==> src/rtl/dmem_pkg.sv <==
// Shared types for the data-memory access pipeline: request entry, FSM state
// and the bank chip-select decode.
package dmem_pkg;
    localparam int DM_ADDR_W = 12;
    localparam int DM_SUB_W  = 7;
    localparam int DM_NBANK  = 2 ** (DM_ADDR_W - DM_SUB_W);

    typedef struct packed {
        logic                 vld;
        logic                 rw;
        logic [DM_ADDR_W-1:0] addr;
    } req_t;

    typedef enum logic {IDLE = 1'b0, PEND = 1'b1} state_t;

    function automatic logic [DM_NBANK-1:0] bank_onehot(input logic [DM_ADDR_W-1:0] addr);
        logic [DM_NBANK-1:0] oh;
        oh = '0;
        oh[addr[DM_ADDR_W-1:DM_SUB_W]] = 1'b1;
        return oh;
    endfunction
endpackage

==> src/rtl/dmem_dly_line.sv <==
// Destination delay line: shifts toward S[0] on each advance and inserts a new
// entry at the (clamped) delay slot, dropping it if that slot is already taken.
module dmem_dly_line
    import dmem_pkg::*;
#(
    parameter int MAX_DLY = 4,
    parameter int DLY_W   = $clog2(MAX_DLY)
) (
    input  logic             clk,
    input  logic             reset_b,
    input  logic             adv,
    input  logic             ins,
    input  req_t             ins_req,
    input  logic [DLY_W-1:0] dly,
    output req_t             head,
    output logic             drop
);
    req_t s   [MAX_DLY];
    req_t nxt [MAX_DLY];
    int   slot;
    logic occ;

    always_comb begin
        slot = (int'(dly) >= MAX_DLY) ? MAX_DLY - 1 : int'(dly);
        // occupancy is judged after the shift: slot i then holds old S[i+1]
        occ = 1'b0;
        for (int i = 0; i < MAX_DLY - 1; i++)
            if (i == slot) occ = s[i+1].vld;
        for (int i = 0; i < MAX_DLY; i++) nxt[i] = '0;
        for (int i = 0; i < MAX_DLY - 1; i++) nxt[i] = s[i+1];
        for (int i = 0; i < MAX_DLY; i++)
            if (ins && !occ && i == slot) nxt[i] = ins_req;
        drop = ins && occ;
    end

    always_ff @(posedge clk or negedge reset_b) begin
        if (!reset_b) begin
            for (int i = 0; i < MAX_DLY; i++) s[i] <= '0;
        end else if (adv) begin
            for (int i = 0; i < MAX_DLY; i++) s[i] <= nxt[i];
        end
    end

    assign head = s[0];
endmodule

==> src/rtl/dmem_access_pipe.sv <==
// Data-memory access pipeline: source read stage, delayed destination line and
// a single-port arbiter that defers a colliding read by one cycle under stall.
module dmem_access_pipe
    import dmem_pkg::*;
#(
    parameter int ADDR_W  = DM_ADDR_W,
    parameter int SUB_W   = DM_SUB_W,
    parameter int NBANK   = 2 ** (ADDR_W - SUB_W),
    parameter int MAX_DLY = 4,
    parameter int DLY_W   = $clog2(MAX_DLY)
) (
    input  logic              clk,
    input  logic              reset_b,
    input  logic              t_cs,
    input  logic              src_en_b,
    input  logic              src_ind,
    input  logic [ADDR_W-1:0] src_addr,
    input  logic              dst_en_b,
    input  logic              dst_rw,
    input  logic              dst_ind,
    input  logic [ADDR_W-1:0] dst_addr,
    input  logic [DLY_W-1:0]  dly,
    input  logic [ADDR_W-1:0] ind_addr,
    output logic              dram_en_b,
    output logic              dram_rw,
    output logic [NBANK-1:0]  dram_cs,
    output logic [SUB_W-1:0]  dram_addr,
    output logic              stall,
    output logic              err
);
    state_t            state, state_n;
    req_t              rs, head, iss, dst_req;
    logic              adv, ins, drop;
    logic              issue, rs_load, rs_clr, err_set;
    logic [ADDR_W-1:0] src_a;

    assign adv     = t_cs && (state == IDLE);
    assign ins     = adv && !dst_en_b;
    assign src_a   = src_ind ? ind_addr : src_addr;
    assign dst_req = '{vld: 1'b1, rw: dst_rw, addr: (dst_ind ? ind_addr : dst_addr)};

    dmem_dly_line #(.MAX_DLY(MAX_DLY), .DLY_W(DLY_W)) u_dly (
        .clk     (clk),
        .reset_b (reset_b),
        .adv     (adv),
        .ins     (ins),
        .ins_req (dst_req),
        .dly     (dly),
        .head    (head),
        .drop    (drop)
    );

    always_comb begin
        state_n = state;
        issue   = 1'b0;
        iss     = '0;
        rs_load = 1'b0;
        rs_clr  = 1'b0;
        err_set = drop;
        case (state)
            IDLE: if (adv) begin
                // the write always wins the port so a same-address read sees new data
                if (head.vld) begin
                    issue = 1'b1;
                    iss   = head;
                    if (rs.vld) state_n = PEND;
                end else if (rs.vld) begin
                    issue  = 1'b1;
                    iss    = rs;
                    rs_clr = 1'b1;
                end
                if (!src_en_b) begin
                    if (head.vld && rs.vld) err_set = 1'b1;
                    else                    rs_load = 1'b1;
                end
            end
            PEND: begin
                issue   = 1'b1;
                iss     = rs;
                rs_clr  = 1'b1;
                state_n = IDLE;
                if (t_cs && (!src_en_b || !dst_en_b)) err_set = 1'b1;
            end
            default: state_n = IDLE;
        endcase
    end

    always_ff @(posedge clk or negedge reset_b) begin
        if (!reset_b) begin
            state     <= IDLE;
            rs        <= '0;
            dram_en_b <= 1'b1;
            dram_rw   <= 1'b1;
            dram_cs   <= '0;
            dram_addr <= '0;
            err       <= 1'b0;
        end else begin
            state <= state_n;
            err   <= err | err_set;
            if (rs_load)     rs     <= '{vld: 1'b1, rw: 1'b1, addr: src_a};
            else if (rs_clr) rs.vld <= 1'b0;
            if (issue) begin
                dram_en_b <= 1'b0;
                dram_rw   <= iss.rw;
                dram_addr <= iss.addr[SUB_W-1:0];
                dram_cs   <= bank_onehot(iss.addr);
            end else begin
                dram_en_b <= 1'b1;
                dram_rw   <= 1'b1;
            end
        end
    end

    assign stall = (state == PEND);
endmodule

==> config.mk <==
export PLATFORM = ihp-sg13g2
export DESIGN_NAME = dmem_access_pipe
export DESIGN_NICKNAME = d
export VERILOG_FILES = /design/src/rtl/dmem_pkg.sv /design/src/rtl/dmem_dly_line.sv /design/src/rtl/dmem_access_pipe.sv
export SDC_FILE = /design/constraint.sdc
export NUM_CORES = 1
export LEC_CHECK = 0
export BUFFER_PORTS_ARGS = -buffer_cell sg13g2_buf_2
export CAP_MARGIN = 20
export CORE_MARGIN = 20
export CORE_UTILIZATION = 40
export CTS_BUF_LIST = sg13g2_buf_16
export CTS_CLUSTER_SIZE = 8
export DETAILED_ROUTE_END_ITERATION = 12
export GPL_TIMING_DRIVEN = 0
export MAX_ROUTING_LAYER = Metal4
export PLACE_DENSITY = 0.73
export SLEW_MARGIN = 5
export SYNTH_ARGS = -nofsm -noshare
export SYNTH_HDL_FRONTEND = slang
export SYNTH_SLANG_ARGS = --single-unit
export TNS_END_PERCENT = 20
==> constraint.sdc <==
create_clock -name clk -period 1.7 [get_ports clk]
set_clock_uncertainty 0.15 [all_clocks]
set_input_delay 0.255 -clock clk [delete_from_list [all_inputs] [get_ports clk]]
set_output_delay 0.255 -clock clk [all_outputs]
set_load 0.1 [all_outputs]
==> flow_summary_export.csv, run 1 <==
group,metric,value,unit
run_status,status,"finished with violations",
run_status,violations,"max-fanout violations",
synthesis,yosys_warnings,1,
global_routing,grtUsagemetal3,0.1159,
detailed_routing,via_per_inst,6.164,
clocking,cts_num_sinks,113,
synthesis,syn_nets,630,
sta,fin_tns_setup,0,ns
worst_setup_path,worstPathMaxFanout,8,
global_routing,grt_use_total,0.1068,
synthesis,seq_area_frac_synth,0.5727,
synthesis,ys_seq_elements,113,
placed_design,dp_hpwl,16.32,mm
die,die_y,195.5,µm
worst_hold_path,hold_start,"ind_addr[2]",
global_routing,grt_antenna_before_repair,0,
die,die_w,195.5,µm
synthesis,synth_cell_type_count,26,
sta,fanout_violations,1,
worst_hold_path,hold_class,"input port to flip-flop",
power_and_ir_drop,ir_worst_vdd,26140,µV
die,die_area,38200,µm²
clocking,cts_setup_buffers,0,
sta,relSlewSlack,0.8902,
sta,max_freq,628.8,MHz
worst_setup_path,reg2reg_from,"stall",
finish,area_growth,35.90,%
placed_design,post-place-ws,-0.03916,ns
global_routing,grt_use_metal4,0.002428,
global_routing,grt_max_degree,17,
clocking,clk_pin_slew_worst_paths,0.02,ns
sta,hold_viol_final,0,
die,io_pins,89,
detailed_routing,wl_metal2,11.68,mm
detailed_routing,drt_wl_total,21.73,mm
sta,rsz0062_at_grt,"false",
worst_hold_path,hold_end,"rs[2]",
power_and_ir_drop,power.density,897.8,nW/µm²
clocking,hold_buffers,0,
worst_setup_path,cp-end-kind,"flip-flop",
clocking,cts_max_level,5,
worst_setup_path,r2r_end,"u_dly.s[36]",
worst_setup_path,start_kind,"flip-flop",
sta,post-route-period-util,0.9355,
power_and_ir_drop,finalPower,11.80,mW
power_and_ir_drop,p_leak,763.3,nW
detailed_routing,drcViolationCount,0,
worst_setup_path,reg2reg_depth,10,
worst_hold_path,hold_depth,3,
sta,min_period,1.590,ns
run,cap_viol_max_count,0,
detailed_routing,wl_metal3,9.308,mm
finish,layout.nets,819,
finish,final_util,0.5604,
sta,layout_setup_ws,0.1097,ns
global_routing,grt_pass1_vias,4974,
clocking,root_buffer,"buf_16",
global_routing,grt_first_pass_wirelength,34.26,mm
worst_setup_path,critPathMostFrequentCell,"buf_2",
worst_setup_path,cpPeakStageDelay,0.19,ns
global_routing,overflow,0,
sta,hold-worst-slack,0.06019,ns
worst_setup_path,slowest_stage,"dfrbpq_1",
detailed_routing,vias,4845,
global_routing,use_metal2,0.1993,
clocking,clk_path_buf_depth,3,
clocking,insertion_delay,0.29,ns
die,start_util,0.4124,
detailed_routing,drt_iter0_markers,231,
worst_setup_path,ff2ff_setup_slack,0.11,ns
finish,design_area,13140,µm²
synthesis,netlist_instances,584,
sta,tightest_slew,0.2753,ns
worst_setup_path,crit_chain,"buf_8 -> nand2b_1 -> buf_4 -> nor4_2 -> buf_2 -> buf_2 -> buf_2 -> buf_1 -> o21ai_1 -> o21ai_1",
die,row_count,40,
finish,diodes,0,
placed_design,placed_area,10820,µm²
placed_design,place_congestion,0.7268,
die,fp.coreArea,23440,µm²
placed_design,port_buffers,85,
finish,fin_cells,786,
clocking,tritoncts,"built",
worst_setup_path,path_class,"flip-flop to flip-flop",
worst_setup_path,critPathRequiredTime,1.69,ns
die,tapCellCount,0,
detailed_routing,wl_metal4,747,µm
sta,setup_violations,0,
detailed_routing,dr.pass1.iters,4,
sta,drv_slew,0,
global_routing,busiest_layer,"Metal2",
synthesis,syn_area,9667,µm²
clocking,cts_buffers,49,
detailed_routing,wl_per_cell,27.65,µm
finish,layout-drive-gt1-share,0.2188,
placed_design,dp.cells,722,
worst_setup_path,arrival,1.58,ns
synthesis,avgSynthCellArea,16.55,µm²
detailed_routing,ant_nets,0,
[registers in the layout (all words and copies together), names as in the netlist]
signal and count:
u_dly.head 14, dram_cs 32, dram_rw 1, err 1, u_dly.s 42, rs 14, stall 1, dram_addr 7
dram_en_b 1
[synth_stat cells]
master    count  area [µm²]
a21o_1        5       63.50
a21oi_1      41       372.0
a221oi_1      5       72.58
a22oi_1      10       108.5
and2_1        9       81.65
buf_1        26       188.7
buf_16        1       45.36
buf_2         9       81.65
buf_4         8       116.1
buf_8         2       47.17
dfrbpq_1    113        5536
inv_1        20       108.9
nand2_1     126       914.5
nand2_2       5       54.43
nand2b_1      5       45.36
nand3b_1      2       25.40
nand4_1       1       10.89
nor2_1       15       108.9
nor2b_1      32       290.3
nor2b_2       4       50.80
nor3_1        1       9.072
nor4_1        1       10.89
nor4_2        2       43.55
o21ai_1     138        1252
or2_1         2       18.14
or2_2         1       10.89
[per-layer routing]
metal,up-vias,part of all wire
Metal5,-,0
Metal4,0,0.034
Metal3,132,0.43
Metal2,2272,0.54
Metal1,2441,-
[layout make-up]
type,count,area [µm²]
flip-flops and latches,113,5536
fillers,1202,10300
inverters,20,108.9
clock inverters,15,81.65
plain buffers,46,479.0
clock buffers,49,2223
repair buffers,138,1167
multi-input cells,405,3544
[worst max-delay path by stage]
| stage | from | end | slack [ns] | cells past startpoint |
|---|---|---|---|---|
| floorplan | stall | dram_cs[0] | 0.18 | 6 |
| global placement | reset_b | dram_addr[4] | -0.30 | 1 |
| detailed placement | dly[0] | u_dly.s[19] | -0.04 | 10 |
| CTS | stall | u_dly.s[26] | 0.02 | 10 |
| global route | stall | u_dly.s[38] | 0.009 | 11 |
| finish | stall | u_dly.s[36] | 0.11 | 10 |
[kinds of logic after synthesis]
| logic type | count (synthesis) | share of synthesized area |
|---|---|---|
| and+or+nand+nor | 206 | 0.1732 |
| DFF | 113 | 0.5727 |
| buffers and inverters | 66 | 0.06081 |
| AOI/OAI and AO/OA | 199 | 0.1933 |
[worst max-delay path, delay by kind of cell (launching register included)]
family / cells / cell delay [ns]
buf+inv: 6 / 0.74
simple gates: 2 / 0.20
compound gates: 2 / 0.20
flops: 1 / 0.19
[power by group]
group / internal (mW) / total [mW] / switching, mW
sequential: 4.23 / 4.41 / 0.180
clock: 4.19 / 5.54 / 1.35
combinational: 0.522 / 1.85 / 1.32
total: 8.94 / 11.8 / 2.85
[placed cells by master (no fill, tap or decap), drive strengths merged]
master / n
nand3b: 2
a21oi: 41
buf: 233
a22oi: 10
or2: 3
nor2b: 36
inv: 35
nand2b: 5
nand4: 1
a21o: 5
o21ai: 138
and2: 9
nor4: 3
nor3: 1
a221oi: 5
nor2: 15
nand2: 131
dfrbpq: 113
[what timing repair did]
action                     4_1_cts  5_1_grt
gates cloned                     0        0
pin swaps                        0        0
resized for setup                2        4
setup endpoints to repair        2       25
No activity file was read; power rests on OpenSTA's default activity.
==> inputs of run 2 (changes only) <==
--- a/config.mk
+++ b/config.mk
@@ -7,14 +7,15 @@
 export LEC_CHECK = 0
 export BUFFER_PORTS_ARGS = -buffer_cell sg13g2_buf_2
 export CAP_MARGIN = 20
+export CORE_ASPECT_RATIO = 1.5
 export CORE_MARGIN = 20
 export CORE_UTILIZATION = 40
 export CTS_BUF_LIST = sg13g2_buf_16
-export CTS_CLUSTER_SIZE = 8
 export DETAILED_ROUTE_END_ITERATION = 12
 export GPL_TIMING_DRIVEN = 0
 export MAX_ROUTING_LAYER = Metal4
 export PLACE_DENSITY = 0.73
+export SKIP_LAST_GASP = 1
 export SLEW_MARGIN = 5
 export SYNTH_ARGS = -nofsm -noshare
 export SYNTH_HDL_FRONTEND = slang
==> run 2 against run 1 <==
Against the previous run:
- the flow still finishes with violations (max-fanout violations)
- hold slack got worse by 0.014 ns
- non-clock buffer count decreased by 2
- setup slack got worse by 0.019 ns
- critical endpoint is now u_dly.s[20]
- largest power group unchanged
==> flow_summary_export.csv, run 2 (synthesis gave the netlist of run 1 again) <==
group,metric,value,unit
placed_design,place_congestion,0.7076,
detailed_routing,dr.pass1.iters,4,
global_routing,grtUsagemetal3,0.1143,
sta,hold_viol_final,0,
sta,rsz0062_at_grt,"true",
clocking,hold_buffers,0,
global_routing,grt_use_total,0.1137,
clocking,tritoncts,"built",
global_routing,use_metal2,0.2189,
power_and_ir_drop,p_leak,769.4,nW
worst_hold_path,hold_depth,3,
sta,min_period,1.609,ns
finish,layout_common_cells,"o21ai_1, nand2_1, dfrbpq_1",
worst_setup_path,ff2ff_setup_slack,0.09,ns
detailed_routing,drt_iter0_markers,320,
power_and_ir_drop,power.density,900.2,nW/µm²
worst_hold_path,hold_class,"input port to flip-flop",
power_and_ir_drop,finalPower,11.82,mW
worst_setup_path,start_kind,"flip-flop",
die,start_util,0.4119,
run_status,status,"finished with violations",
die,die_area,38460,µm²
global_routing,overflow,0,
worst_setup_path,path_class,"flip-flop to flip-flop",
sta,drv_slew,0,
detailed_routing,ant_nets,0,
run,cap_viol_max_count,0,
global_routing,grt_antenna_before_repair,0,
finish,largest_reg_flops,42,
clocking,root_buffer,"buf_16",
die,die_w,166.9,µm
global_routing,grt_use_metal4,0.007821,
finish,layout-drive-gt1-share,0.2232,
placed_design,dp.cells,720,
global_routing,grt_pass1_vias,4950,
die,io_pins,89,
worst_setup_path,reg2reg_depth,11,
placed_design,dp_hpwl,18.00,mm
finish,reg.largest.list,"u_dly.s x42, dram_cs x32",
die,die_y,230.4,µm
clocking,cts_buffers,49,
die,tapCellCount,0,
sta,tightest_slew,0.2570,ns
global_routing,busiest_layer,"Metal2",
detailed_routing,wl_per_cell,30.28,µm
detailed_routing,via_per_inst,6.471,
worst_setup_path,critPathRequiredTime,1.70,ns
power_and_ir_drop,ir_worst_vdd,32400,µV
finish,regMostFlops,"u_dly.s",
worst_setup_path,cp-end-kind,"flip-flop",
clocking,insertion_delay,0.28,ns
worst_hold_path,hold_end,"rs[1]",
finish,layout.nets,817,
finish,area_growth,35.87,%
sta,setup_violations,0,
run_status,violations,"max-fanout violations",
sta,max_freq,621.5,MHz
detailed_routing,drcViolationCount,0,
sta,relSlewSlack,0.8975,
global_routing,grt_first_pass_wirelength,35.92,mm
finish,layout_commonest_cell,"o21ai_1",
worst_setup_path,reg2reg_from,"stall",
worst_setup_path,r2r_end,"u_dly.s[20]",
clocking,clk_pin_slew_worst_paths,0.02,ns
sta,fanout_violations,1,
finish,fin_cells,784,
global_routing,grt_max_degree,17,
sta,post-route-period-util,0.9464,
clocking,cts_num_sinks,113,
detailed_routing,drt_wl_total,23.74,mm
finish,diodes,0,
sta,fin_tns_setup,0,ns
finish,final_util,0.5596,
die,fp.coreArea,23470,µm²
clocking,cts_max_level,5,
worst_setup_path,arrival,1.61,ns
placed_design,port_buffers,85,
die,row_count,49,
detailed_routing,vias,5073,
clocking,clk_path_buf_depth,3,
worst_setup_path,worstPathMaxFanout,8,
worst_hold_path,hold_start,"ind_addr[1]",
==> run 2: stage by stage <==
stage / setup WS (ns) / area, µm² / hold WS [ns]
after floorplan: 0.1800 / 9667 / 0.1105
after global placement: -0.3075 / 10440 / 0.1209
after detailed placement: -0.07301 / 10810 / 0.1258
after CTS: -0.004167 / 13110 / 0.02827
after global routing: -0.01311 / 13130 / 0.02782
final: 0.09104 / 13130 / 0.04667
==> run 2: cell type report <==
class / instances / area [µm²]
clock buffers: 49 / 2223
multi-input cells: 405 / 3544
repair buffers: 136 / 1161
inverters: 20 / 108.9
flip-flops and latches: 113 / 5536
fillers: 1199 / 10340
clock inverters: 15 / 81.65
plain buffers: 46 / 480.8
==> run 2: what timing repair did <==
item                                    in CTS  in global routing
resized for setup                            1                  9
endpoints found under the setup margin       4                 33
hold endpoints to repair                     0                  0
setup buffers                                0                  0
==> run 2: how the worst max path moves through the flow <==
stage | slack [ns] | depth (start not counted) | to | from
2_1_floorplan | 0.18 | 6 | dram_cs[0] | stall
3_3_place_gp | -0.31 | 1 | rs[0] | reset_b
3_5_place_dp | -0.07 | 11 | u_dly.head[10] | t_cs
4_1_cts | -0.004 | 11 | u_dly.s[36] | stall
5_1_grt | -0.01 | 11 | u_dly.s[16] | stall
6_report | 0.09 | 11 | u_dly.s[20] | stall
==> run 2: routing by layer <==
metal   part of all wire  wire, µm  vias to the layer above
Metal5                 0         0                        -
Metal4             0.078      1846                        0
Metal3              0.41      9672                      221
Metal2              0.51     12220                     2406
Metal1                 -         -                     2446
==> run 2: power by group <==
group	total [mW]	switching, mW	internal, mW
logic	1.87	1.35	0.523
clock network	5.54	1.34	4.19
registers	4.42	0.188	4.23
total	11.8	2.88	8.94
==> run 2: critical path, cell delays in order (launching register included) <==
cell and delay (ns):
dfrbpq_1 0.18, buf_8 0.09, nand2b_1 0.08, buf_4 0.10, nor4_1 0.11, buf_2 0.12
buf_1 0.17, buf_4 0.15, buf_2 0.13, nand2_1 0.07, o21ai_1 0.05, o21ai_1 0.08
==> inputs of run 3 (changes only) <==
--- a/config.mk
+++ b/config.mk
@@ -5,6 +5,7 @@
 export SDC_FILE = /design/constraint.sdc
 export NUM_CORES = 1
 export LEC_CHECK = 0
+export ABC_AREA = 1
 export BUFFER_PORTS_ARGS = -buffer_cell sg13g2_buf_2
 export CAP_MARGIN = 20
 export CORE_ASPECT_RATIO = 1.5
@@ -12,9 +13,10 @@
 export CORE_UTILIZATION = 40
 export CTS_BUF_LIST = sg13g2_buf_16
 export DETAILED_ROUTE_END_ITERATION = 12
+export GPL_ROUTABILITY_DRIVEN = 0
 export GPL_TIMING_DRIVEN = 0
 export MAX_ROUTING_LAYER = Metal4
-export PLACE_DENSITY = 0.73
+export PLACE_DENSITY = 0.72
 export SKIP_LAST_GASP = 1
 export SLEW_MARGIN = 5
 export SYNTH_ARGS = -nofsm -noshare
==> run 3 against run 2 <==
Against the previous run:
- the run still ends with max-fanout violations unresolved
- register-to-register slack hardly changed
- critical path depth is 3 higher
- power is 3.5% higher
- maximum frequency is 0.89% higher
- die area is 4.0% higher
- combinational power is 9% higher
- utilization is 0.064 points lower
- via count is 2.3% higher
- final cell count is 15% higher
- routed wire length is 0.94% higher
- global-route usage is 0.070 points lower
- hold slack better by 0.0028 ns
- critical endpoint is now u_dly.s[25]
- largest power group unchanged
==> flow_summary_export.csv, run 3 <==
group,metric,value,unit
run_status,status,"finished with violations",
run_status,violations,"max-fanout violations",
finish,largest_reg_flops,42,
power_and_ir_drop,combinationalPowerShare,0.166,
detailed_routing,dr.pass1.iters,4,
finish,layout.nets,933,
finish,diodes,0,
worst_setup_path,reg2reg_from,"stall",
placed_design,dp.cells,833,
worst_setup_path,path_class,"flip-flop to flip-flop",
sta,max_freq,627.0,MHz
power_and_ir_drop,finalPower,12.24,mW
detailed_routing,drt_iter0_markers,240,
synthesis,syn_area,10160,µm²
worst_setup_path,start_kind,"flip-flop",
synthesis,syn_nets,743,
clocking,insertion_delay,0.28,ns
synthesis,yosys_warnings,1,
worst_setup_path,reg2reg_depth,14,
worst_hold_path,hold_end,"rs[5]",
placed_design,placed_area,11300,µm²
power_and_ir_drop,p_leak,782.4,nW
global_routing,grt_pass1_vias,5095,
clocking,cts_buffers,49,
worst_setup_path,critPathRequiredTime,1.71,ns
power_and_ir_drop,p_int,9.195,mW
die,start_util,0.4146,
synthesis,synth_most_common_cell,"nand2_1",
clocking,cts_num_sinks,113,
finish,reg.largest.list,"u_dly.s x42, dram_cs x32",
finish,layout_commonest_cell,"nand2_1",
finish,regMostFlops,"u_dly.s",
clocking,cts_max_level,5,
synthesis,synth_area_leaders,"dfrbpq_1, nand2_1, nand3_1",
global_routing,grt_max_degree,17,
clocking,clk_pin_slew_worst_paths,0.02,ns
die,die_area,40000,µm²
sta,min_period,1.595,ns
power_and_ir_drop,power.density,894.0,nW/µm²
finish,layout-drive-gt1-share,0.1900,
power_and_ir_drop,power_frac_seq,0.382,
die,die_w,170.1,µm
worst_setup_path,cp-end-kind,"flip-flop",
worst_hold_path,hold_depth,3,
detailed_routing,drt_wl_total,23.97,mm
detailed_routing,via_per_inst,5.764,
sta,layout_setup_ws,0.1052,ns
synthesis,seq_area_frac_synth,0.5451,
worst_setup_path,r2r_end,"u_dly.s[25]",
power_and_ir_drop,p_sw_frac,0.2487,
finish,area_growth,34.82,%
sta,fanout_violations,1,
finish,nFillCells,1345,
power_and_ir_drop,pwr-share-clk,0.453,
worst_setup_path,ff2ff_setup_slack,0.11,ns
worst_setup_path,arrival,1.60,ns
clocking,clk_path_buf_depth,3,
sta,fin_tns_setup,0,ns
placed_design,dp_hpwl,18.26,mm
placed_design,post-place-ws,-0.3095,ns
sta,hold_viol_final,0,
sta,setup_violations,0,
sta,hold-worst-slack,0.04947,ns
die,io_pins,89,
worst_setup_path,worstPathMaxFanout,8,
worst_hold_path,hold_class,"input port to flip-flop",
global_routing,overflow,0,
finish,fin_cells,900,
die,tapCellCount,0,
sta,relSlewSlack,0.8745,
power_and_ir_drop,p_switching,3.044,mW
sta,post-route-period-util,0.9381,
finish,layout_common_cells,"nand2_1, dfrbpq_1, buf_2",
finish,final_util,0.5590,
synthesis,synth_commonest_cells,"nand2_1, dfrbpq_1, nand3_1",
sta,rsz0062_at_grt,"true",
sta,drv_slew,0,
die,fp.coreArea,24490,µm²
clocking,hold_buffers,0,
worst_hold_path,hold_start,"src_addr[5]",
sta,tightest_slew,0.3146,ns
finish,design_area,13690,µm²
synthesis,synth_top_area_cell,"dfrbpq_1",
global_routing,grt_use_total,0.1130,
detailed_routing,vias,5188,
clocking,root_buffer,"buf_16",
die,die_y,235.1,µm
synthesis,synth_ff_type,"dfrbpq_1",
global_routing,grt_first_pass_wirelength,35.86,mm
run,cap_viol_max_count,0,
synthesis,synth_cell_type_count,22,
synthesis,avgSynthCellArea,14.57,µm²
die,row_count,50,
placed_design,port_buffers,85,
global_routing,grt_antenna_before_repair,0,
clocking,tritoncts,"built",
detailed_routing,wl_per_cell,26.63,µm
synthesis,synth_top_area_frac,0.5451,
detailed_routing,ant_nets,0,
synthesis,netlist_instances,697,
detailed_routing,drcViolationCount,0,
synthesis,ys_seq_elements,113,
power_and_ir_drop,ir_worst_vdd,15510,µV
[run 3: cell types whose count changed after synthesis, moves of 9 or more]
cell and change:
o21ai_1 -81, nand2_1 +143, inv_1 +36, and2_1 -9
nand3_1 +92, a21oi_1 -39, nor2b_1 -31, nand2b_1 +19
[run 3: layout make-up]
class / count / area, µm² / share of cell area
plain buffers: 40 / 377.4 / 0.02756
clock buffers: 49 / 2223 / 0.1623
clock inverters: 15 / 81.65 / 0.005963
inverters: 60 / 341.1 / 0.02491
multi-input cells: 484 / 3926 / 0.2868
flip-flops and latches: 113 / 5536 / 0.4043
repair buffers: 139 / 1207 / 0.08813
[run 3: kinds of logic after synthesis]
family,share of synthesized area
compound gates,0.06287
buf+inv,0.06897
flops,0.5451
simple gates,0.3230
[run 3: critical path, cell delays in order, from the launching register on]
cell	delay [ns]
dfrbpq_1	0.19
inv_4	0.04
nand2_2	0.04
buf_4	0.10
inv_4	0.05
nand2b_1	0.09
nor3_2	0.11
buf_8	0.11
buf_1	0.08
nand2_2	0.08
buf_4	0.11
buf_2	0.13
nand2_1	0.05
nand3_1	0.08
nand2_1	0.05
[run 3: timing repair]
| item | in CTS | in global routing |
|---|---|---|
| pin swaps | 1 | 2 |
| endpoints found under the setup margin | 16 | 52 |
| setup buffers | 2 | 1 |
| resized for setup | 6 | 7 |
[run 3: worst max-delay path by stage]
stage                               from           to  slack [ns]  depth (start not counted)
final                              stall  u_dly.s[25]        0.11                         14
after global routing      u_dly.head[13]   dram_cs[6]       -0.05                          9
after CTS                          stall  u_dly.s[25]      -0.004                         14
after detailed placement            t_cs  u_dly.s[37]       -0.31                         14
after global placement           reset_b  dram_cs[11]       -0.35                          1
after floorplan                    stall  u_dly.s[14]        0.13                         12
[run 3: layer usage]
metal | track usage | wire length (µm) | vias to the layer above | part of all wire
Metal3 | 0.1131 | 9459 | 169 | 0.39
Metal2 | 0.2218 | 13150 | 2326 | 0.55
Metal5 | - | 0 | - | 0
Metal1 | - | - | 2693 | -
Metal4 | 0.004217 | 1353 | 0 | 0.056
[run 3: power by group through the flow]
stage                     clock [mW]  sequential (mW)  combinational, mW
after floorplan                    0             5.11              0.944
after global placement             0             4.68               1.87
after detailed placement           0             4.69               2.00
after CTS                       5.55             4.67               2.03
after global routing            5.70             4.72               2.22
final                           5.54             4.67               2.03
